This design was run with modified .lib files in place of the original ASAP7 PDK's. Gate delays, capacitances and power were changed (see the excerpt below), so these are not the results of the original ASAP7. The PDK's .lef, .gds and wire RC files are unchanged.

[src/rtl/qosc_pkg.sv]
// Shared constants and state encoding for the quadrature oscillator core.
// Build option: define QOSC_AGC_EN to compile in amplitude control
// (SQ0/SQ1/ADJ states and the power latch).
package qosc_pkg;

  localparam int QOSC_WIDTH     = 8;                  // default sample width
  localparam int QOSC_FRAC      = QOSC_WIDTH - 1;     // Q1.(WIDTH-1)
  localparam int QOSC_ACC_W     = 2 * QOSC_WIDTH + 1; // sum of two products
  localparam int QOSC_AGC_SHIFT = 4;                  // AGC step is z/16

  typedef enum logic [3:0] {
    ST_IDLE,
    ST_MUL0,
    ST_MUL1,
    ST_MUL2,
    ST_MUL3,
    ST_WRITE
`ifdef QOSC_AGC_EN
    ,
    ST_SQ0,
    ST_SQ1,
    ST_ADJ
`endif
  } state_t;

endpackage

[src/rtl/qosc_round_sat.sv]
// Round-half-up and saturate a product accumulator back to a WIDTH sample.
module qosc_round_sat
  import qosc_pkg::*;
#(
  parameter int WIDTH = QOSC_WIDTH,
  parameter int FRAC  = WIDTH - 1,
  parameter int ACC_W = 2 * WIDTH + 1
) (
  input  logic signed [ACC_W-1:0] i_acc,
  output logic signed [WIDTH-1:0] o_val,
  output logic                    o_clamp
);

  // One extra bit so the rounding add can never wrap.
  localparam logic signed [ACC_W:0] RND =
    {{(ACC_W + 1 - FRAC){1'b0}}, 1'b1, {(FRAC - 1){1'b0}}};
  localparam logic signed [ACC_W:0] VMAX =
    {{(ACC_W + 2 - WIDTH){1'b0}}, {(WIDTH - 1){1'b1}}};
  localparam logic signed [ACC_W:0] VMIN =
    {{(ACC_W + 2 - WIDTH){1'b1}}, {(WIDTH - 1){1'b0}}};

  logic signed [ACC_W:0] w_sum;
  logic signed [ACC_W:0] w_shr;

  // Round, scale back by FRAC, then clamp into the signed sample range.
  always_comb begin
    w_sum   = {i_acc[ACC_W-1], i_acc} + RND;
    w_shr   = w_sum >>> FRAC;
    o_clamp = 1'b0;
    o_val   = w_shr[WIDTH-1:0];
    if (w_shr > VMAX) begin
      o_val   = VMAX[WIDTH-1:0];
      o_clamp = 1'b1;
    end else if (w_shr < VMIN) begin
      o_val   = VMIN[WIDTH-1:0];
      o_clamp = 1'b1;
    end
  end

endmodule

[src/rtl/qosc_core.sv]
// Quadrature oscillator: z <= z*c once per sample using one shared multiplier.
// Build option: define QOSC_AGC_EN to add energy-tracking amplitude control.
module qosc_core
  import qosc_pkg::*;
#(
  parameter int WIDTH = QOSC_WIDTH
) (
  input  logic                    clk,
  input  logic                    reset_n,
  input  logic                    enable,
  input  logic                    restart,
  input  logic signed [WIDTH-1:0] init_re,
  input  logic signed [WIDTH-1:0] init_im,
  input  logic signed [WIDTH-1:0] re_coeff,
  input  logic signed [WIDTH-1:0] im_coeff,
  input  logic        [WIDTH-1:0] power,
  output logic signed [WIDTH-1:0] out_re,
  output logic signed [WIDTH-1:0] out_im,
  output logic                    out_valid,
  output logic                    busy,
  output logic                    sat
);

  localparam int FRAC  = WIDTH - 1;
  localparam int ACC_W = 2 * WIDTH + 1;

  state_t                  r_state, w_next;
  logic signed [WIDTH-1:0] r_z_re, r_z_im, r_out_re, r_out_im;
  logic signed [WIDTH-1:0] r_cr, r_ci;
  logic signed [ACC_W-1:0] r_acc_re, r_acc_im;
  logic                    r_valid, r_sat, r_pend;

  logic signed [WIDTH-1:0]   w_mul_a, w_mul_b;
  logic signed [2*WIDTH-1:0] w_prod;
  logic signed [ACC_W-1:0]   w_prod_ext;
  logic signed [WIDTH-1:0]   w_rs_re, w_rs_im;
  logic                      w_clamp_re, w_clamp_im;

  // Steer the single multiplier according to which product this cycle needs.
  always_comb begin
    // NOTE: every comb output gets a default first so no path infers a latch.
    w_mul_a = r_z_re;
    w_mul_b = r_cr;
    case (r_state)
      ST_MUL0: begin w_mul_a = r_z_re; w_mul_b = re_coeff; end // coeff not yet latched
      ST_MUL1: begin w_mul_a = r_z_im; w_mul_b = r_ci;     end
      ST_MUL2: begin w_mul_a = r_z_re; w_mul_b = r_ci;     end
      ST_MUL3: begin w_mul_a = r_z_im; w_mul_b = r_cr;     end
`ifdef QOSC_AGC_EN
      ST_SQ0:  begin w_mul_a = r_z_re; w_mul_b = r_z_re;   end
      ST_SQ1:  begin w_mul_a = r_z_im; w_mul_b = r_z_im;   end
`endif
      default: ;
    endcase
  end

  assign w_prod     = w_mul_a * w_mul_b;
  assign w_prod_ext = {{(ACC_W - 2 * WIDTH){w_prod[2*WIDTH-1]}}, w_prod};

  qosc_round_sat #(.WIDTH(WIDTH), .FRAC(FRAC), .ACC_W(ACC_W)) u_rs_re (
    .i_acc(r_acc_re), .o_val(w_rs_re), .o_clamp(w_clamp_re)
  );
  qosc_round_sat #(.WIDTH(WIDTH), .FRAC(FRAC), .ACC_W(ACC_W)) u_rs_im (
    .i_acc(r_acc_im), .o_val(w_rs_im), .o_clamp(w_clamp_im)
  );

`ifdef QOSC_AGC_EN
  localparam logic signed [WIDTH:0]   ZMAX = {2'b00, {(WIDTH - 1){1'b1}}};
  localparam logic signed [WIDTH:0]   ZMIN = {2'b11, {(WIDTH - 1){1'b0}}};
  localparam logic signed [ACC_W-1:0] EMAX = {{(ACC_W - WIDTH){1'b0}}, {WIDTH{1'b1}}};

  logic        [WIDTH-1:0] r_power;
  logic signed [ACC_W-1:0] w_esh;
  logic        [WIDTH-1:0] w_energy;
  logic signed [WIDTH-1:0] w_adj_re, w_adj_im;
  logic                    w_adj_clamp;

  // Nudge one component by +/- z/16 with saturation; MSB of result is the clamp flag.
  function automatic logic [WIDTH:0] agc_step(input logic signed [WIDTH-1:0] z,
                                              input logic up);
    logic signed [WIDTH:0] ext, delta, res;
    ext   = {z[WIDTH-1], z};
    delta = ext >>> QOSC_AGC_SHIFT;
    res   = up ? ext + delta : ext - delta;
    if (res > ZMAX)      agc_step = {1'b1, ZMAX[WIDTH-1:0]};
    else if (res < ZMIN) agc_step = {1'b1, ZMIN[WIDTH-1:0]};
    else                 agc_step = {1'b0, res[WIDTH-1:0]};
  endfunction

  // Compare measured energy against the latched target and pick the correction.
  always_comb begin
    logic [WIDTH:0] w_sr, w_si;
    w_esh       = r_acc_re >>> FRAC;
    w_energy    = (w_esh > EMAX) ? {WIDTH{1'b1}} : w_esh[WIDTH-1:0];
    w_sr        = agc_step(r_z_re, w_energy < r_power);
    w_si        = agc_step(r_z_im, w_energy < r_power);
    w_adj_re    = r_z_re;
    w_adj_im    = r_z_im;
    w_adj_clamp = 1'b0;
    if (w_energy != r_power) begin
      w_adj_re    = w_sr[WIDTH-1:0];
      w_adj_im    = w_si[WIDTH-1:0];
      w_adj_clamp = w_sr[WIDTH] | w_si[WIDTH];
    end
  end
`else
  logic w_power_unused;
  assign w_power_unused = ^power;
`endif

  // Sequencing: IDLE, four product cycles, write-back, optional AGC tail.
  always_comb begin
    w_next = r_state;
    case (r_state)
      ST_IDLE:  if (enable) w_next = ST_MUL0;
      ST_MUL0:  w_next = ST_MUL1;
      ST_MUL1:  w_next = ST_MUL2;
      ST_MUL2:  w_next = ST_MUL3;
      ST_MUL3:  w_next = ST_WRITE;
`ifdef QOSC_AGC_EN
      ST_WRITE: w_next = ST_SQ0;
      ST_SQ0:   w_next = ST_SQ1;
      ST_SQ1:   w_next = ST_ADJ;
      ST_ADJ:   w_next = enable ? ST_MUL0 : ST_IDLE;
`else
      ST_WRITE: w_next = enable ? ST_MUL0 : ST_IDLE;
`endif
      default:  w_next = ST_IDLE;
    endcase
    // A state load (restart or first cycle out of reset) aborts and parks in IDLE.
    if (restart || r_pend) w_next = ST_IDLE;
  end

  // State register and datapath registers.
  always_ff @(posedge clk) begin
    // NOTE: sequential state uses non-blocking assignments so all registers update together.
    if (!reset_n) begin
      r_state  <= ST_IDLE;
      r_z_re   <= '0;
      r_z_im   <= '0;
      r_out_re <= '0;
      r_out_im <= '0;
      r_cr     <= '0;
      r_ci     <= '0;
      r_acc_re <= '0;
      r_acc_im <= '0;
      r_valid  <= 1'b0;
      r_sat    <= 1'b0;
      r_pend   <= 1'b1;
`ifdef QOSC_AGC_EN
      r_power  <= '0;
`endif
    end else begin
      r_state <= w_next;
      r_valid <= 1'b0;
      if (restart || r_pend) begin
        r_z_re <= init_re;
        r_z_im <= init_im;
        r_sat  <= 1'b0;
        r_pend <= 1'b0;
        if (restart) begin
          r_out_re <= init_re;
          r_out_im <= init_im;
        end
      end else begin
        case (r_state)
          ST_MUL0: begin
            r_cr     <= re_coeff;
            r_ci     <= im_coeff;
            r_acc_re <= w_prod_ext;
`ifdef QOSC_AGC_EN
            r_power  <= power;
`endif
          end
          ST_MUL1: r_acc_re <= r_acc_re - w_prod_ext;
          ST_MUL2: r_acc_im <= w_prod_ext;
          ST_MUL3: r_acc_im <= r_acc_im + w_prod_ext;
          ST_WRITE: begin
            r_z_re <= w_rs_re;
            r_z_im <= w_rs_im;
            r_sat  <= r_sat | w_clamp_re | w_clamp_im;
`ifndef QOSC_AGC_EN
            r_out_re <= w_rs_re;
            r_out_im <= w_rs_im;
            r_valid  <= 1'b1;
`endif
          end
`ifdef QOSC_AGC_EN
          ST_SQ0: r_acc_re <= w_prod_ext;      // accumulator reused for energy
          ST_SQ1: r_acc_re <= r_acc_re + w_prod_ext;
          ST_ADJ: begin
            r_z_re   <= w_adj_re;
            r_z_im   <= w_adj_im;
            r_out_re <= w_adj_re;
            r_out_im <= w_adj_im;
            r_sat    <= r_sat | w_adj_clamp;
            r_valid  <= 1'b1;
          end
`endif
          default: ;
        endcase
      end
    end
  end

  assign out_re    = r_out_re;
  assign out_im    = r_out_im;
  assign out_valid = r_valid;
  assign sat       = r_sat;
  assign busy      = (r_state != ST_IDLE);

endmodule

[config.mk]
export PLATFORM = asap7
export DESIGN_NAME = qosc_core
export DESIGN_NICKNAME = d
export VERILOG_FILES = /design/src/rtl/qosc_pkg.sv /design/src/rtl/qosc_round_sat.sv /design/src/rtl/qosc_core.sv
export SDC_FILE = /design/constraint.sdc
export NUM_CORES = 1
export LEC_CHECK = 0
export ABC_AREA = 1
export ABC_CLOCK_PERIOD_IN_PS = 1170
export BUFFER_PORTS_ARGS = -buffer_cell BUFx2_ASAP7_75t_R
export CAP_MARGIN = 0
export CORE_ASPECT_RATIO = 1.75
export CORE_MARGIN = 1.2
export CORE_UTILIZATION = 46
export CORNER = WC
export CTS_BUF_LIST = BUFx2_ASAP7_75t_R BUFx4_ASAP7_75t_R BUFx8_ASAP7_75t_R
export DETAILED_ROUTE_END_ITERATION = 8
export GPL_TIMING_DRIVEN = 0
export PLACE_DENSITY = 0.72
export RECOVER_POWER = 25
export SYNTH_ARGS = -nofsm -noshare
export SYNTH_HDL_FRONTEND = slang
export SYNTH_SLANG_ARGS = --single-unit
export WC_NLDM_LIB_FILES = /design/modified/asap7sc7p5t_AO_RVT_SS_nldm_211120.lib /design/modified/asap7sc7p5t_INVBUF_RVT_SS_nldm_220122.lib /design/modified/asap7sc7p5t_OA_RVT_SS_nldm_211120.lib /design/modified/asap7sc7p5t_SIMPLE_RVT_SS_nldm_211120.lib /design/modified/asap7sc7p5t_SEQ_RVT_SS_nldm_220123.lib
[constraint.sdc]
# times in ps, capacitances in fF
create_clock -name clk -period 1170 [get_ports clk]
set_input_delay 0 -clock clk [delete_from_list [all_inputs] [get_ports clk]]
set_output_delay 0 -clock clk [all_outputs]
set_load 1 [all_outputs]
[asap7_excerpts/config.mk]
# From asap7/config.mk (excerpt)
# The design's config.mk overrides what is set with ?=.
export DONT_USE_CELLS          = *x1p*_ASAP7* *xp*_ASAP7*
export DONT_USE_CELLS          += SDF* ICG*
export IO_PLACER_H             ?= M4
export IO_PLACER_V             ?= M5
export PLACE_DENSITY ?= 0.60
export MIN_ROUTING_LAYER       ?= M2
export MIN_CLK_ROUTING_LAYER   ?= M4
export MAX_ROUTING_LAYER       ?= M7
[asap7_excerpts/tech.lef]
# From asap7/lef/asap7_tech_1x_201209.lef (excerpt)
LAYER M2
  TYPE ROUTING ;
  DIRECTION HORIZONTAL ;
  WIDTH 0.018 ;
  PITCH 0.045 0.036 ;
END M2
LAYER M3
  TYPE ROUTING ;
  DIRECTION VERTICAL ;
  PITCH 0.036 ;
  WIDTH 0.018 ;
END M3
LAYER M4
  TYPE ROUTING ;
  DIRECTION HORIZONTAL ;
  PITCH 0.048 ;
  WIDTH 0.024 ;
END M4
LAYER M5
  TYPE ROUTING ;
  DIRECTION VERTICAL ;
  PITCH 0.048 ;
  WIDTH 0.024 ;
END M5
LAYER M6
  TYPE ROUTING ;
  DIRECTION HORIZONTAL ;
  PITCH 0.064 ;
  WIDTH 0.032 ;
END M6
LAYER M7
  TYPE ROUTING ;
  DIRECTION VERTICAL ;
  PITCH 0.064 ;
  WIDTH 0.032 ;
  TYPE ROUTING ;
  DIRECTION VERTICAL ;
END M7
# From asap7/lef/asap7sc7p5t_28_R_1x_220121a.lef (excerpt)
SITE asap7sc7p5t
  CLASS CORE ;
  SIZE 0.054 BY 0.270 ;
END asap7sc7p5t
[asap7_excerpts/setRC.tcl]
# From asap7/setRC.tcl (excerpt)
# kohm/um and fF/um, for estimates until the routed wires are extracted.
set_layer_rc -layer M2 -resistance 4.62311E-02 -capacitance 1.84542E-01
set_layer_rc -layer M3 -resistance 3.63251E-02 -capacitance 1.53955E-01
set_layer_rc -layer M4 -resistance 2.03083E-02 -capacitance 1.89434E-01
set_layer_rc -layer M5 -resistance 1.93005E-02 -capacitance 1.71593E-01
set_layer_rc -layer M6 -resistance 1.18619E-02 -capacitance 1.76146E-01
set_layer_rc -layer M7 -resistance 1.25311E-02 -capacitance 1.47030E-01
set_wire_rc -signal -resistance 3.23151E-02 -capacitance 1.73323E-01
set_wire_rc -clock -resistance 5.13971E-02 -capacitance 1.44549E-01
[asap7_excerpts/modified/cells.lib]
/* modified .lib: these are not the original PDK's values */
/* An excerpt, not the whole library; the values are the modified ones that the flow read. Cells:
   for some kinds of gate, the type with the most total area after synthesis (run 1). It also covers
   part of the worst setup path after synthesis (run 1). Some of that path's arcs have their delay
   table, with only the index points near the path's slews and loads. Where several tables fit an
   arc's edges, the slowest sets its delay; tables that set no delay on this path are left out. The
   other tables are samples, cut to their first index points. Units and nominal conditions, the same
   in each file, are given once. Other cells, attributes and tables are omitted. */
/* /design/modified/asap7sc7p5t_AO_RVT_SS_nldm_211120.lib (modified) */
library (asap7sc7p5t_AO_RVT_SS_nldm_211120) {
  delay_model : table_lookup;
  capacitive_load_unit (1,ff);
  leakage_power_unit : "1pW";
  time_unit : "1ps";
  voltage_unit : "1V";
  input_threshold_pct_fall : 50;
  input_threshold_pct_rise : 50;
  nom_voltage : 0.63;
  output_threshold_pct_fall : 50;
  output_threshold_pct_rise : 50;
  slew_lower_threshold_pct_fall : 10;
  slew_lower_threshold_pct_rise : 10;
  slew_upper_threshold_pct_fall : 90;
  slew_upper_threshold_pct_rise : 90;
  lu_table_template (delay_template_7x7_x1) {
    variable_1 : input_net_transition;
    variable_2 : total_output_net_capacitance;
  }
  cell (AO21x1_ASAP7_75t_R) {
    area : 0.08748;
    leakage_power () {
      value : 4004.88;
    }
    pin (Y) {
      direction : output;
      function : "(A1 * A2) + (B)";
      timing () {
        related_pin : "A2";
        timing_sense : positive_unate;
        timing_type : combinational;
        cell_rise (delay_template_7x7_x1) {
          index_1 ("20, 40");
          index_2 ("0.72, 1.44");
          values ( \
            "23.0874, 27.2014", \
            "27.4925, 31.6446" \
          );
        }
      }
    }
    pin (A1) {
      direction : input;
      capacitance : 0.38588;
      rise_capacitance : 0.38588;
      fall_capacitance : 0.380295;
    }
    pin (A2) {
      direction : input;
      capacitance : 0.396189;
      rise_capacitance : 0.39601;
      fall_capacitance : 0.396189;
    }
    pin (B) {
      direction : input;
      capacitance : 0.396856;
      rise_capacitance : 0.394006;
      fall_capacitance : 0.396856;
    }
  }
}
/* /design/modified/asap7sc7p5t_INVBUF_RVT_SS_nldm_220122.lib (modified) */
library (asap7sc7p5t_INVBUF_RVT_SS_nldm_211120) {
  lu_table_template (delay_template_7x7_x1) {
    variable_1 : input_net_transition;
    variable_2 : total_output_net_capacitance;
  }
  cell (BUFx2_ASAP7_75t_R) {
    area : 0.0729;
    leakage_power () {
      value : 2376.23;
    }
    pin (Y) {
      direction : output;
      function : "A";
    }
    pin (A) {
      direction : input;
      capacitance : 0.511565;
      rise_capacitance : 0.511565;
      fall_capacitance : 0.511439;
    }
  }
  cell (BUFx3_ASAP7_75t_R) {
    area : 0.08748;
    pin (Y) {
      direction : output;
      function : "A";
      timing () {
        related_pin : "A";
        timing_sense : positive_unate;
        timing_type : combinational;
        cell_rise (delay_template_7x7_x1) {
          index_1 ("5, 10, 20, 40, 80, 160");
          index_2 ("1.44, 2.88, 5.76, 11.52");
          values ( \
            "19.0188, 22.3408, 28.2291, 39.3585", \
            "20.5786, 23.8865, 29.7861, 40.9207", \
            "23.8859, 27.1718, 33.0633, 44.194", \
            "29.7868, 33.1105, 38.9755, 50.0983", \
            "38.3244, 41.7852, 47.8051, 59.013", \
            "50.1856, 53.9938, 60.2093, 71.3691" \
          );
        }
      }
    }
    pin (A) {
      direction : input;
      capacitance : 0.593584;
      rise_capacitance : 0.593533;
      fall_capacitance : 0.593584;
    }
  }
  cell (INVx1_ASAP7_75t_R) {
    area : 0.04374;
    leakage_power () {
      value : 1230.45;
    }
    pin (Y) {
      direction : output;
      function : "!A";
      timing () {
        related_pin : "A";
        timing_sense : negative_unate;
        timing_type : combinational;
        cell_rise (delay_template_7x7_x1) {
          index_1 ("10, 20, 40");
          index_2 ("1.44, 2.88");
          values ( \
            "9.69081, 15.1577", \
            "11.817, 17.2962", \
            "15.8275, 21.7744" \
          );
        }
      }
    }
    pin (A) {
      direction : input;
      capacitance : 0.491951;
      rise_capacitance : 0.491951;
      fall_capacitance : 0.491395;
    }
  }
}
/* /design/modified/asap7sc7p5t_OA_RVT_SS_nldm_211120.lib (modified) */
library (asap7sc7p5t_OA_RVT_SS_nldm_211120) {
  lu_table_template (delay_template_7x7_x1) {
    variable_1 : input_net_transition;
    variable_2 : total_output_net_capacitance;
  }
  cell (OAI21x1_ASAP7_75t_R) {
    area : 0.11664;
    leakage_power () {
      value : 4830.3;
    }
    pin (Y) {
      direction : output;
      function : "(!A1 * !A2) + (!B)";
      timing () {
        related_pin : "A2";
        timing_sense : negative_unate;
        timing_type : combinational;
        cell_fall (delay_template_7x7_x1) {
          index_1 ("10, 20");
          index_2 ("0.72, 1.44");
          values ( \
            "8.27979, 10.4237", \
            "9.99674, 12.2275" \
          );
        }
      }
    }
    pin (A1) {
      direction : input;
      capacitance : 0.760898;
      rise_capacitance : 0.760898;
      fall_capacitance : 0.753675;
    }
    pin (A2) {
      direction : input;
      capacitance : 0.647032;
      rise_capacitance : 0.647032;
      fall_capacitance : 0.645649;
    }
    pin (B) {
      direction : input;
      capacitance : 0.863994;
      rise_capacitance : 0.863314;
      fall_capacitance : 0.863994;
    }
  }
}
/* /design/modified/asap7sc7p5t_SIMPLE_RVT_SS_nldm_211120.lib (modified) */
library (asap7sc7p5t_SIMPLE_RVT_SS_nldm_211120) {
  lu_table_template (delay_template_7x7_x1) {
    variable_1 : input_net_transition;
    variable_2 : total_output_net_capacitance;
  }
  power_lut_template (power_template_7x7_x1) {
    variable_1 : input_transition_time;
    variable_2 : total_output_net_capacitance;
  }
  cell (AND2x2_ASAP7_75t_R) {
    area : 0.08748;
    leakage_power () {
      value : 5555.81;
    }
    pin (Y) {
      direction : output;
      function : "(A * B)";
      timing () {
        related_pin : "B";
        timing_sense : positive_unate;
        timing_type : combinational;
        cell_fall (delay_template_7x7_x1) {
          index_1 ("10, 20, 40");
          index_2 ("1.44, 2.88, 5.76");
          values ( \
            "30.4347, 35.185, 43.2247", \
            "34.0457, 38.7935, 46.8516", \
            "41.3189, 45.9797, 53.9464" \
          );
        }
      }
    }
    pin (A) {
      direction : input;
      capacitance : 0.443021;
      rise_capacitance : 0.443021;
      fall_capacitance : 0.432782;
    }
    pin (B) {
      direction : input;
      capacitance : 0.485484;
      rise_capacitance : 0.484989;
      fall_capacitance : 0.485484;
    }
  }
  cell (FAx1_ASAP7_75t_R) {
    area : 0.20412;
    leakage_power () {
      value : 7098.95;
    }
    pin (CON) {
      direction : output;
      function : "(!A * !B) + (!A * !CI) + (!B * !CI)";
      internal_power () {
        related_pin : "CI";
        when : "(!A * B)";
        rise_power (power_template_7x7_x1) {
          index_1 ("5, 10, 20");
          index_2 ("0.72, 1.44");
          values ( \
            "0.109901, 0.110292", \
            "0.109231, 0.109907", \
            "0.107529, 0.108371" \
          );
        }
      }
    }
    pin (SN) {
      direction : output;
      function : "(A * B * !CI) + (A * !B * CI) + (!A * B * CI) + (!A * !B * !CI)";
      timing () {
        related_pin : "B";
        timing_sense : positive_unate;
        timing_type : combinational;
        when : "(!A * CI)";
        cell_fall (delay_template_7x7_x1) {
          index_1 ("10, 20, 40");
          index_2 ("0.72, 1.44");
          values ( \
            "39.1656, 54.0531", \
            "40.8499, 55.8588", \
            "44.65, 59.5873" \
          );
        }
      }
    }
    pin (A) {
      direction : input;
      capacitance : 1.61416;
      rise_capacitance : 1.61416;
      fall_capacitance : 1.611;
    }
    pin (B) {
      direction : input;
      capacitance : 1.76618;
      rise_capacitance : 1.7652;
      fall_capacitance : 1.76618;
    }
    pin (CI) {
      direction : input;
      capacitance : 1.34026;
      rise_capacitance : 1.33584;
      fall_capacitance : 1.34026;
    }
  }
  cell (NAND2x1_ASAP7_75t_R) {
    area : 0.08748;
    leakage_power () {
      value : 1703.23;
    }
    pin (Y) {
      direction : output;
      function : "(!A) + (!B)";
      timing () {
        related_pin : "B";
        timing_sense : negative_unate;
        timing_type : combinational;
        cell_fall (delay_template_7x7_x1) {
          index_1 ("10, 20, 40");
          index_2 ("0.72, 1.44");
          values ( \
            "8.3428, 10.8542", \
            "10.6488, 13.5105", \
            "13.7453, 17.6751" \
          );
        }
      }
    }
    pin (A) {
      direction : input;
      capacitance : 0.841658;
      rise_capacitance : 0.841658;
      fall_capacitance : 0.812102;
    }
    pin (B) {
      direction : input;
      capacitance : 0.841244;
      rise_capacitance : 0.84116;
      fall_capacitance : 0.841244;
    }
  }
  cell (NOR2x1_ASAP7_75t_R) {
    area : 0.08748;
    leakage_power () {
      value : 2191.1;
    }
    pin (Y) {
      direction : output;
      function : "(!A * !B)";
      timing () {
        related_pin : "A";
        timing_sense : negative_unate;
        timing_type : combinational;
        cell_fall (delay_template_7x7_x1) {
          index_1 ("20, 40");
          index_2 ("0.72, 1.44");
          values ( \
            "15.3171, 18.5838", \
            "20.8197, 24.9435" \
          );
        }
      }
      internal_power () {
        related_pin : "B";
        rise_power (power_template_7x7_x1) {
          index_1 ("5, 10, 20");
          index_2 ("0.72, 1.44");
          values ( \
            "0.166529, 0.168952", \
            "0.162064, 0.164971", \
            "0.158462, 0.160827" \
          );
        }
      }
    }
    pin (A) {
      direction : input;
      capacitance : 0.68635;
      rise_capacitance : 0.666557;
      fall_capacitance : 0.68635;
    }
    pin (B) {
      direction : input;
      capacitance : 0.697627;
      rise_capacitance : 0.697627;
      fall_capacitance : 0.69637;
    }
  }
  cell (OR3x1_ASAP7_75t_R) {
    area : 0.08748;
    leakage_power () {
      value : 2175.15;
    }
    pin (Y) {
      direction : output;
      function : "(A) + (B) + (C)";
      timing () {
        related_pin : "A";
        timing_sense : positive_unate;
        timing_type : combinational;
        cell_rise (delay_template_7x7_x1) {
          index_1 ("5, 10, 20");
          index_2 ("0.72, 1.44");
          values ( \
            "14.4381, 18.0958", \
            "15.747, 19.4227", \
            "18.3573, 22.0135" \
          );
        }
      }
    }
    pin (A) {
      direction : input;
      capacitance : 0.538195;
      rise_capacitance : 0.538195;
      fall_capacitance : 0.53747;
    }
    pin (B) {
      direction : input;
      capacitance : 0.500685;
      rise_capacitance : 0.494223;
      fall_capacitance : 0.500685;
    }
    pin (C) {
      direction : input;
      capacitance : 0.501196;
      rise_capacitance : 0.49244;
      fall_capacitance : 0.501196;
    }
  }
  cell (XOR2x1_ASAP7_75t_R) {
    area : 0.17496;
    pin (Y) {
      direction : output;
      function : "(A * !B) + (!A * B)";
      timing () {
        related_pin : "B";
        timing_sense : positive_unate;
        timing_type : combinational;
        when : "!A";
        cell_rise (delay_template_7x7_x1) {
          index_1 ("10, 20, 40, 80");
          index_2 ("0.72, 1.44");
          values ( \
            "24.0602, 28.2031", \
            "26.812, 30.9405", \
            "31.5785, 35.7104", \
            "38.6324, 42.8339" \
          );
        }
      }
    }
    pin (A) {
      direction : input;
      capacitance : 1.05568;
      rise_capacitance : 1.05568;
      fall_capacitance : 1.04345;
    }
    pin (B) {
      direction : input;
      capacitance : 1.06145;
      rise_capacitance : 1.06145;
      fall_capacitance : 1.02665;
    }
  }
  cell (XOR2x2_ASAP7_75t_R) {
    area : 0.16038;
    leakage_power () {
      value : 7274.28;
    }
    pin (Y) {
      direction : output;
      function : "(A * !B) + (!A * B)";
    }
    pin (A) {
      direction : input;
      capacitance : 0.635441;
      rise_capacitance : 0.58763;
      fall_capacitance : 0.635441;
    }
    pin (B) {
      direction : input;
      capacitance : 0.675867;
      rise_capacitance : 0.675867;
      fall_capacitance : 0.669864;
    }
  }
}
/* /design/modified/asap7sc7p5t_SEQ_RVT_SS_nldm_220123.lib (modified) */
library (asap7sc7p5t_SEQ_RVT_SS_nldm_220123) {
  lu_table_template (delay_template_7x7) {
    variable_1 : input_net_transition;
    variable_2 : total_output_net_capacitance;
  }
  power_lut_template (passive_power_template_7x1) {
    variable_1 : input_transition_time;
  }
  cell (DFFHQNx1_ASAP7_75t_R) {
    area : 0.2916;
    leakage_power () {
      value : 7115.02;
    }
    pin (QN) {
      direction : output;
      function : "IQN";
      timing () {
        related_pin : "CLK";
        timing_sense : non_unate;
        timing_type : rising_edge;
        cell_rise (delay_template_7x7) {
          index_1 ("5, 10");
          index_2 ("1.44, 2.88, 5.76");
          values ( \
            "69.6466, 81.0326, 100.244", \
            "71.2862, 82.6776, 101.885" \
          );
        }
      }
    }
    pin (CLK) {
      direction : input;
      capacitance : 0.379642;
      rise_capacitance : 0.379582;
      fall_capacitance : 0.379642;
      internal_power () {
        when : "(!D * !QN)";
        fall_power (passive_power_template_7x1) {
          index_1 ("5, 10");
          values ( \
            "0.482893, 0.480643" \
          );
        }
      }
    }
    pin (D) {
      direction : input;
      capacitance : 0.446017;
      rise_capacitance : 0.446017;
      fall_capacitance : 0.440858;
    }
    ff (IQN,IQNN) {
      clocked_on : "CLK";
      next_state : "!D";
    }
  }
}
The following results are with the modified .lib, not the original.
# ---- Use of the excerpt's cells after synthesis (run 1)
# cell n area_um2
set synth_cells_by_type {}
lappend synth_cells_by_type {DFFHQNx1 88 25.661}
lappend synth_cells_by_type {NOR2x1 141 12.335}
lappend synth_cells_by_type {FAx1 52 10.614}
lappend synth_cells_by_type {AO21x1 121 10.585}
lappend synth_cells_by_type {INVx1 242 10.585}
lappend synth_cells_by_type {NAND2x1 121 10.585}
lappend synth_cells_by_type {OAI21x1 68 7.932}
lappend synth_cells_by_type {XOR2x2 33 5.293}
lappend synth_cells_by_type {BUFx2 69 5.030}
lappend synth_cells_by_type {AND2x2 26 2.274}
lappend synth_cells_by_type {OR3x1 15 1.312}
lappend synth_cells_by_type {XOR2x1 3 0.525}
lappend synth_cells_by_type {BUFx3 3 0.262}
lappend synth_cells_by_type {{types not in the excerpt (26)} 246 29.495}
lappend synth_cells_by_type {{all cells} 1228 132.488}

# ---- Worst setup path after synthesis (run 1), arc by arc
# OpenSTA, ideal clock, no wires.
dict set report synth_path_start {
  kind {flip-flop to flip-flop}
  launch_clk_at_ps 0.0
}
# cell pins edges input_transition_ps output_load_fF cell_delay_ps
set synth_arcs {}
lappend synth_arcs {DFFHQNx1 CLK->QN rise->rise 0.0 3.67 84.7}
lappend synth_arcs {BUFx3 A->Y rise->rise 63.1 6.57 45.6}
lappend synth_arcs {NOR2x1 A->Y rise->fall 33.6 1.27 22.0}
lappend synth_arcs {BUFx2 A->Y fall->fall 22.4 5.34 39.8}
lappend synth_arcs {INVx1 A->Y fall->rise 29.5 2.10 16.3}
lappend synth_arcs {BUFx2 A->Y rise->rise 21.8 4.89 37.4}
lappend synth_arcs {AO21x1 A2->Y rise->rise 35.5 0.39 24.6}
lappend synth_arcs {OA21x2 B->Y rise->rise 10.8 0.51 19.6}
lappend synth_arcs {BUFx2 A->Y rise->rise 9.5 3.98 30.9}
lappend synth_arcs {NOR2x1 B->Y rise->fall 30.0 1.77 21.3}
lappend synth_arcs {FAx1 B->SN fall->fall 39.4 1.36 57.7}
lappend synth_arcs {XOR2x2 B->Y fall->rise 37.4 1.77 52.6}
lappend synth_arcs {{[... 8 more ...]} -- -- -- -- --}
lappend synth_arcs {NOR2x1 B->Y fall->rise 8.6 1.24 14.6}
lappend synth_arcs {NOR2x1 B->Y rise->fall 22.4 2.09 20.6}
lappend synth_arcs {INVx1 A->Y fall->rise 26.4 2.07 15.6}
lappend synth_arcs {NAND2x1 B->Y rise->fall 21.2 1.13 12.5}
lappend synth_arcs {AND2x2 B->Y fall->fall 13.8 1.52 32.1}
lappend synth_arcs {NAND2x1 B->Y fall->rise 16.0 0.65 12.2}
lappend synth_arcs {OAI21x1 A2->Y rise->fall 18.5 1.24 11.3}
lappend synth_arcs {AOI21x1 A2->Y fall->rise 13.6 2.62 23.2}
lappend synth_arcs {XOR2x1 B->Y rise->rise 37.9 0.38 29.1}
lappend synth_arcs {OA21x2 A1->Y rise->rise 17.1 0.38 20.0}
lappend synth_arcs {OA21x2 A1->Y rise->rise 8.1 0.59 18.6}
lappend synth_arcs {BUFx3 A->Y rise->rise 9.1 0.45 18.0}
dict set report synth_capture {
  arrival_ps 976.0
  t_required_ps 1145.5
  path_slack_ps 169.5
}

The following results are with the modified .lib, not the original.
==> results.py, run 1 <==
metrics = {
    "run_status": {
        "status": "finished clean",
    },
    "cts": {
        "cts_resized": 0,
        "cts.clk_slew.worst_paths_ps": 25,
        "cts-buffers-inserted": 9,
        "cts_tree": "done",
        "clock_sinks": 88,
        "cts_root_buf": "BUFx8",
        "clockBufferDepth": 2,
        "worstSkewPairLatency_ps": 72,
        "htree_levels": 3,
    },
    "global_route": {
        "grt_first_pass_wirelength_um": 4620,
        "grtUsageTotal_pct": 9.628,
        "grt_pass1_vias": 9730,
        "grt_overflow": 0,
        "grt_max_degree": 16,
    },
    "critical_path": {
        "cp-startpoint": "r_state[2]$_SDFFE_PP0P_",
        "cp_common_cell": "INVx1",
        "worstPathArrival_ps": 1192,
        "crit_type": "flip-flop to flip-flop",
        "r2r_start": "r_state[2]$_SDFFE_PP0P_",
        "max_stage_delay_ps": 95,
        "path_max_fanout": 10,
        "slowest_stage": "DFFHQNx1",
        "crit_path_end_kind": "flip-flop",
        "crit_family": "buffers and inverters",
        "crit_buf_inv": 11,
        "required_ps": 1236,
        "cp-start-kind": "flip-flop",
    },
    "hold_path": {
        "hp-class": "input pin to flip-flop",
        "worstHoldStart": "init_im[7]",
    },
    "layout": {
        "drive_gt1_share_pct": 27.10,
        "mostFrequentLayoutCells": "244 x INVx1, 168 x BUFx2, 141 x NOR2x1",
        "diodes": 0,
        "nNetsFinal": 1434,
        "area_growth_pct": 10.70,
        "final_common_cell": "INVx1",
        "stdcell_area_um2": 146.7,
    },
    "die": {
        "fp.dieH_um": 24.85,
        "core_area_um2": 282.2,
        "dieArea_um2": 378.4,
        "io_pins": 63,
        "rows": 82,
        "dieWidth_um": 15.23,
        "start_util_pct": 46.96,
    },
    "synth": {
        "synth.area.top_cells": "DFFHQNx1 19%, NOR2x1 9.3%, FAx1 8.0%",
        "synth_compound_gate_area_share_pct": 28.60,
        "synth-xor-area-share_pct": 6.086,
        "synth-simple-area-share_pct": 24.67,
        "yosys.area.top_type_share_pct": 19.37,
        "avgSynthCellArea_um2": 0.1079,
        "ys.warnings.count": 1,
        "synth_comb_area_leader": "compound AO/OA/AOI/OAI gates",
        "synthesis.area_um2": 132.5,
        "seq_area_frac_synth_pct": 19.37,
        "syn_inst": 1228,
        "synth_largest_area_cell": "DFFHQNx1",
        "synth_fa_ha_area_share_pct": 8.804,
        "syn-num-nets": 1324,
        "ys_ff_latch": 88,
        "yosysUniqueCellTypes": 39,
    },
    "timing": {
        "hold_violations": 0,
        "rsz0062_at_grt": "false",
        "tightest_slew_ps": 141.2,
        "fmax_mhz": 887.9,
        "clock-skew-final_ps": 7.092,
        "layout_worst_path_cycle_share_pct": 96.26,
        "fin_crit_ps": 1126,
        "setup_violations": 0,
        "maxSlewViolCount": 0,
        "setup_tns_ps": 0,
        "max-slew-margin-rel_pct": 55.87,
    },
    "placed_design": {
        "gp_congestion": 0.5719,
        "place_hpwl_um": 2463,
        "place_area_um2": 141.2,
        "io_buffers": 54,
    },
    "routing": {
        "drt_iter0_drc": 117,
        "drt_pre_antenna_iters": 3,
        "ant_nets": 0,
        "drc_errors": 0,
        "wl_um": 2899,
        "route.vias.total": 9854,
        "drt-vias-per-instance": 6.539,
        "wire_per_inst_um": 1.924,
    },
    "job": {
        "max-cap-violations": 0,
    },
    "power_and_ir_drop": {
        "vdd_ir_drop_max_mv": 0.5391,
        "powerDensity_mw_per_mm2": 1161,
        "p_leak_nw": 3970,
    },
}
-- cell families (layout without fill, tap and decap cells) --
| logic type | count (synthesis) | after routing |
|---|---|---|
| simple gates | 354 | 354 |
| compound gates | 353 | 353 |
| buf+inv | 323 | 438 |
| flops | 88 | 88 |
| fa+ha+maj | 60 | 60 |
| xor+xnor | 50 | 50 |
-- synthesized netlist by cell type --
master	count
INVx3	2
OR3x1	15
INVx2	6
AND3x1	24
XNOR2x2	14
NOR2x1	141
OAI22x1	8
NAND2x1	121
FAx1	52
XOR2x1	3
NOR3x1	5
AOI21x1	67
BUFx6f	1
INVx1	242
OR2x2	1
BUFx3	3
NOR2x2	6
AO32x1	1
AOI211x1	4
OAI21x1	68
OA211x2	25
BUFx2	69
OA21x2	46
OR4x1	2
AND2x2	26
AO22x1	3
AOI22x1	1
OR5x1	1
MAJx2	8
NAND2x2	3
AND2x4	1
NAND3x1	7
OA22x2	6
AO221x1	1
AOI221x1	2
XOR2x2	33
AO21x1	121
DFFHQNx1	88
NAND3x2	1
-- tightest hold or removal path, cell delays in order --
cell and delay, ps:
BUFx2 20, BUFx2 23, INVx1 5, OA21x2 22
AO21x1 20, INVx1 5
-- layout make-up --
cell class,count,area (um^2)
Timing Repair Buffer,99,7.217
Clock inverter,7,0.5978
Fill cell,1502,135.5
Multi-Input combinational cell,817,90.31
Buffer,73,5.438
Tap cell,164,4.782
Inverter,250,11.08
Sequential cell,88,25.66
Clock buffer,9,1.575
-- worst paths after layout --
check                               to  slack (ps)  cells past startpoint
max reg2reg  r_acc_im[14]$_SDFFE_PN0P_          44                     30
min reg2reg       r_cr[0]$_SDFFE_PN0P_          65                      1
min             r_z_im[7]$_SDFFE_PN0P_           5                      6
max          r_acc_im[14]$_SDFFE_PN0P_          44                     30
-- report_power, final --
part / total, mW / internal, mW / switching (mW)
Sequential: 0.0800 / 0.0781 / 0.00139
Clock: 0.0398 / 0.0150 / 0.0248
Combinational: 0.0505 / 0.0187 / 0.0284
-- state kept, by name, summed over array words and instances (netlist names), 3 cells and up --
signal	flops
out_im	8
out_re	8
r_acc_im	17
r_acc_re	17
r_ci	8
r_cr	8
r_state	3
r_z_im	8
r_z_re	8
-- routing by layer --
| layer | GRT usage (%) | vias to the layer above | routed length, um |
|---|---|---|---|
| M1 | - | 3948 | - |
| M2 | 16.76 | 5493 | 880 |
| M3 | 24.60 | 361 | 1773 |
| M4 | 1.490 | 52 | 153 |
| M5 | 2.766 | 0 | 92 |
| M6 | 0 | 0 | 0 |
| M7 | 0 | - | 0 |
-- per-stage QoR --
step	setup slack [ps]	total power [mW]	cells	util, %	hold slack [ps]
floorplan	169.5	0.1229	1228	-	8.549
global placement	71.21	0.1308	1446	50.05	36.39
detailed placement	61.89	0.1311	1446	50.05	36.48
CTS	54.71	0.1707	1507	51.98	3.230
global route	3.987	0.1758	1507	51.98	3.500
finish	43.81	0.1703	1507	51.98	4.915
-- repair_timing --
item,CTS,global route
endpoints found under the hold margin,37,0
hold buffers,45,0
setup buffers,0,0
(Power assumes the default switching activity.)
==> run 2: changes to the inputs <==
--- a/config.mk
+++ b/config.mk
@@ -18,6 +18,7 @@
 export GPL_TIMING_DRIVEN = 0
 export PLACE_DENSITY = 0.72
 export RECOVER_POWER = 25
+export REMOVE_ABC_BUFFERS = 1
 export SYNTH_ARGS = -nofsm -noshare
 export SYNTH_HDL_FRONTEND = slang
 export SYNTH_SLANG_ARGS = --single-unit
The following results are with the modified .lib, not the original.
==> run 2 against run 1 <==
Effect of this change: critical path depth rose by 5; count of clock-buffer cells in the layout did not move; setup slack improved by 37 ps; sequential cell count did not move; total power rose by 0.30%; hold slack got worse by 1.1 ps; non-clock buffer count fell by 53; sequential share of layout area rose by 0.37 points; clock skew fell by 2.4 ps; fmax rose by 3.4%; clock power rose by 4%; final area fell by 2.0%.
==> results.py, run 2 (synthesized netlist as in run 1, its figures left out) <==
metrics = {
    "critical_path": {
        "crit_buf_inv": 8,
        "cp_common_cell": "INVx1",
        "path_max_fanout": 22,
        "worstPathArrival_ps": 1144,
        "max_stage_delay_ps": 127,
        "crit_type": "flip-flop to flip-flop",
        "cp-startpoint": "r_state[2]$_SDFFE_PP0P_",
        "crit_path_end_kind": "flip-flop",
        "required_ps": 1225,
        "cp-start-kind": "flip-flop",
        "crit_family": "simple AND/OR/NAND/NOR gates",
        "slowest_stage": "DFFHQNx2",
        "r2r_start": "r_state[2]$_SDFFE_PP0P_",
    },
    "layout": {
        "reg_top3": "r_acc_im (17), r_acc_re (17)",
        "stdcell_area_um2": 143.7,
        "mostFrequentLayoutCells": "240 x INVx1, 140 x NOR2x1, 121 x NAND2x1, 121 x AO21x1, 116 x BUFx2",
        "drive_gt1_share_pct": 24.65,
        "final_common_cell": "INVx1",
        "diodes": 0,
        "area_growth_pct": 8.485,
        "nNetsFinal": 1381,
    },
    "routing": {
        "drt_iter0_drc": 136,
        "m3_length_um": 1737,
        "drt-m2-wl_um": 865,
        "drt_pre_antenna_iters": 5,
        "drt-vias-per-instance": 6.668,
        "drc_errors": 0,
        "wire_per_inst_um": 1.967,
        "route.vias.total": 9695,
        "ant_nets": 0,
        "wl_um": 2860,
        "route.m4.wl_um": 144,
    },
    "timing": {
        "fin_ws_ps": 81.03,
        "fin_crit_ps": 1089,
        "maxSlewViolCount": 0,
        "fmax_mhz": 918.3,
        "setup_tns_ps": 0,
        "hold_violations": 0,
        "rsz0062_at_grt": "false",
        "tightest_slew_ps": 198.9,
        "setup_violations": 0,
        "clock-skew-final_ps": 4.664,
        "layout_worst_path_cycle_share_pct": 93.07,
        "max-slew-margin-rel_pct": 37.86,
    },
    "cts": {
        "cts_root_buf": "BUFx8",
        "clock_sinks": 88,
        "clockBufferDepth": 2,
        "htree_levels": 3,
        "cts-buffers-inserted": 9,
        "cts_tree": "done",
        "worstSkewPairLatency_ps": 70,
        "cts.clk_slew.worst_paths_ps": 23,
    },
    "hold_path": {
        "worstHoldStart": "init_re[7]",
        "hp-class": "input pin to flip-flop",
    },
    "placed_design": {
        "pre_cts_slack_ps": -39.32,
        "gp_congestion": 0.6123,
        "place_hpwl_um": 2296,
        "place_area_um2": 136.1,
        "io_buffers": 54,
    },
    "die": {
        "rows": 82,
        "start_util_pct": 46.96,
        "core_area_um2": 282.2,
        "io_pins": 63,
        "dieArea_um2": 378.4,
        "fp.dieH_um": 24.85,
        "dieWidth_um": 15.23,
    },
    "job": {
        "max-cap-violations": 0,
    },
    "power_and_ir_drop": {
        "power_mw": 0.1708,
        "p_leak_nw": 3866,
        "vdd_ir_drop_max_mv": 0.5315,
        "powerDensity_mw_per_mm2": 1188,
    },
    "global_route": {
        "grt_pass1_vias": 9632,
        "grt_max_degree": 35,
        "grt_overflow": 0,
        "grt_first_pass_wirelength_um": 4546,
        "grtUsageTotal_pct": 9.439,
    },
    "run_status": {
        "status": "finished clean",
    },
}
==> run 2: cell count changes in the layout (fill, tap and decap cells not counted), sizes merged <==
cell / delta
CKINVDC: +2
INV: -2
BUF: -53
==> run 2: worst register-to-register path: cells and delay by family, from the launching register on <==
kind	cells	stage delay (ps)
compound gates	8	173
xor+xnor	1	33
fa+ha+maj	4	214
buf+inv	8	176
flops	1	127
simple gates	14	352
==> run 2: through the flow <==
step / util [%] / cells / hold slack, ps
finish: 50.94 / 1454 / 3.806
CTS: 50.82 / 1451 / 0.9294
global route: 50.94 / 1454 / 1.160
floorplan: - / 1155 / -0.7909
global placement: 48.12 / 1373 / 35.62
detailed placement: 48.24 / 1374 / 35.60
==> run 2: worst paths after layout <==
path | slack, ps | to | cells past startpoint
setup / recovery | 81 | r_acc_re[16]$_SDFFE_PN0P_ | 35
hold / removal | 4 | r_z_re[7]$_SDFFE_PN0P_ | 6
setup reg to reg | 81 | r_acc_re[16]$_SDFFE_PN0P_ | 35
hold reg to reg | 65 | r_cr[7]$_SDFFE_PN0P_ | 1
==> run 2: layout make-up <==
| class | instances | area (um^2) |
|---|---|---|
| fill | 1564 | 138.4 |
| multi-input combinational | 817 | 90.50 |
| sequential | 88 | 25.68 |
| inverter | 250 | 11.11 |
| timing repair buffer | 119 | 9.010 |
| tap | 164 | 4.782 |
| clock buffer | 9 | 1.575 |
| clock inverter | 7 | 1.079 |
==> run 2: what timing repair did <==
action	4_1_cts	5_1_grt
endpoints found under the setup margin	10	10
pin swaps	0	1
hold endpoints to repair	49	0
hold buffers	61	0
resized for setup	2	3
setup buffers	0	1
==> run 2: report_power, final <==
group          switching (mW)  internal [mW]
registers             0.00147         0.0780
logic                  0.0276         0.0184
clock network          0.0261         0.0152
total                  0.0553          0.112
==> run 2: routing by layer <==
layer	vias up	track usage [%]	part of all wire [%]
M7	-	0	0
M6	0	0	0
M5	0	3.128	4.0
M4	66	1.081	5.0
M3	375	24.04	61
M2	5412	16.51	30
M1	3842	-	-
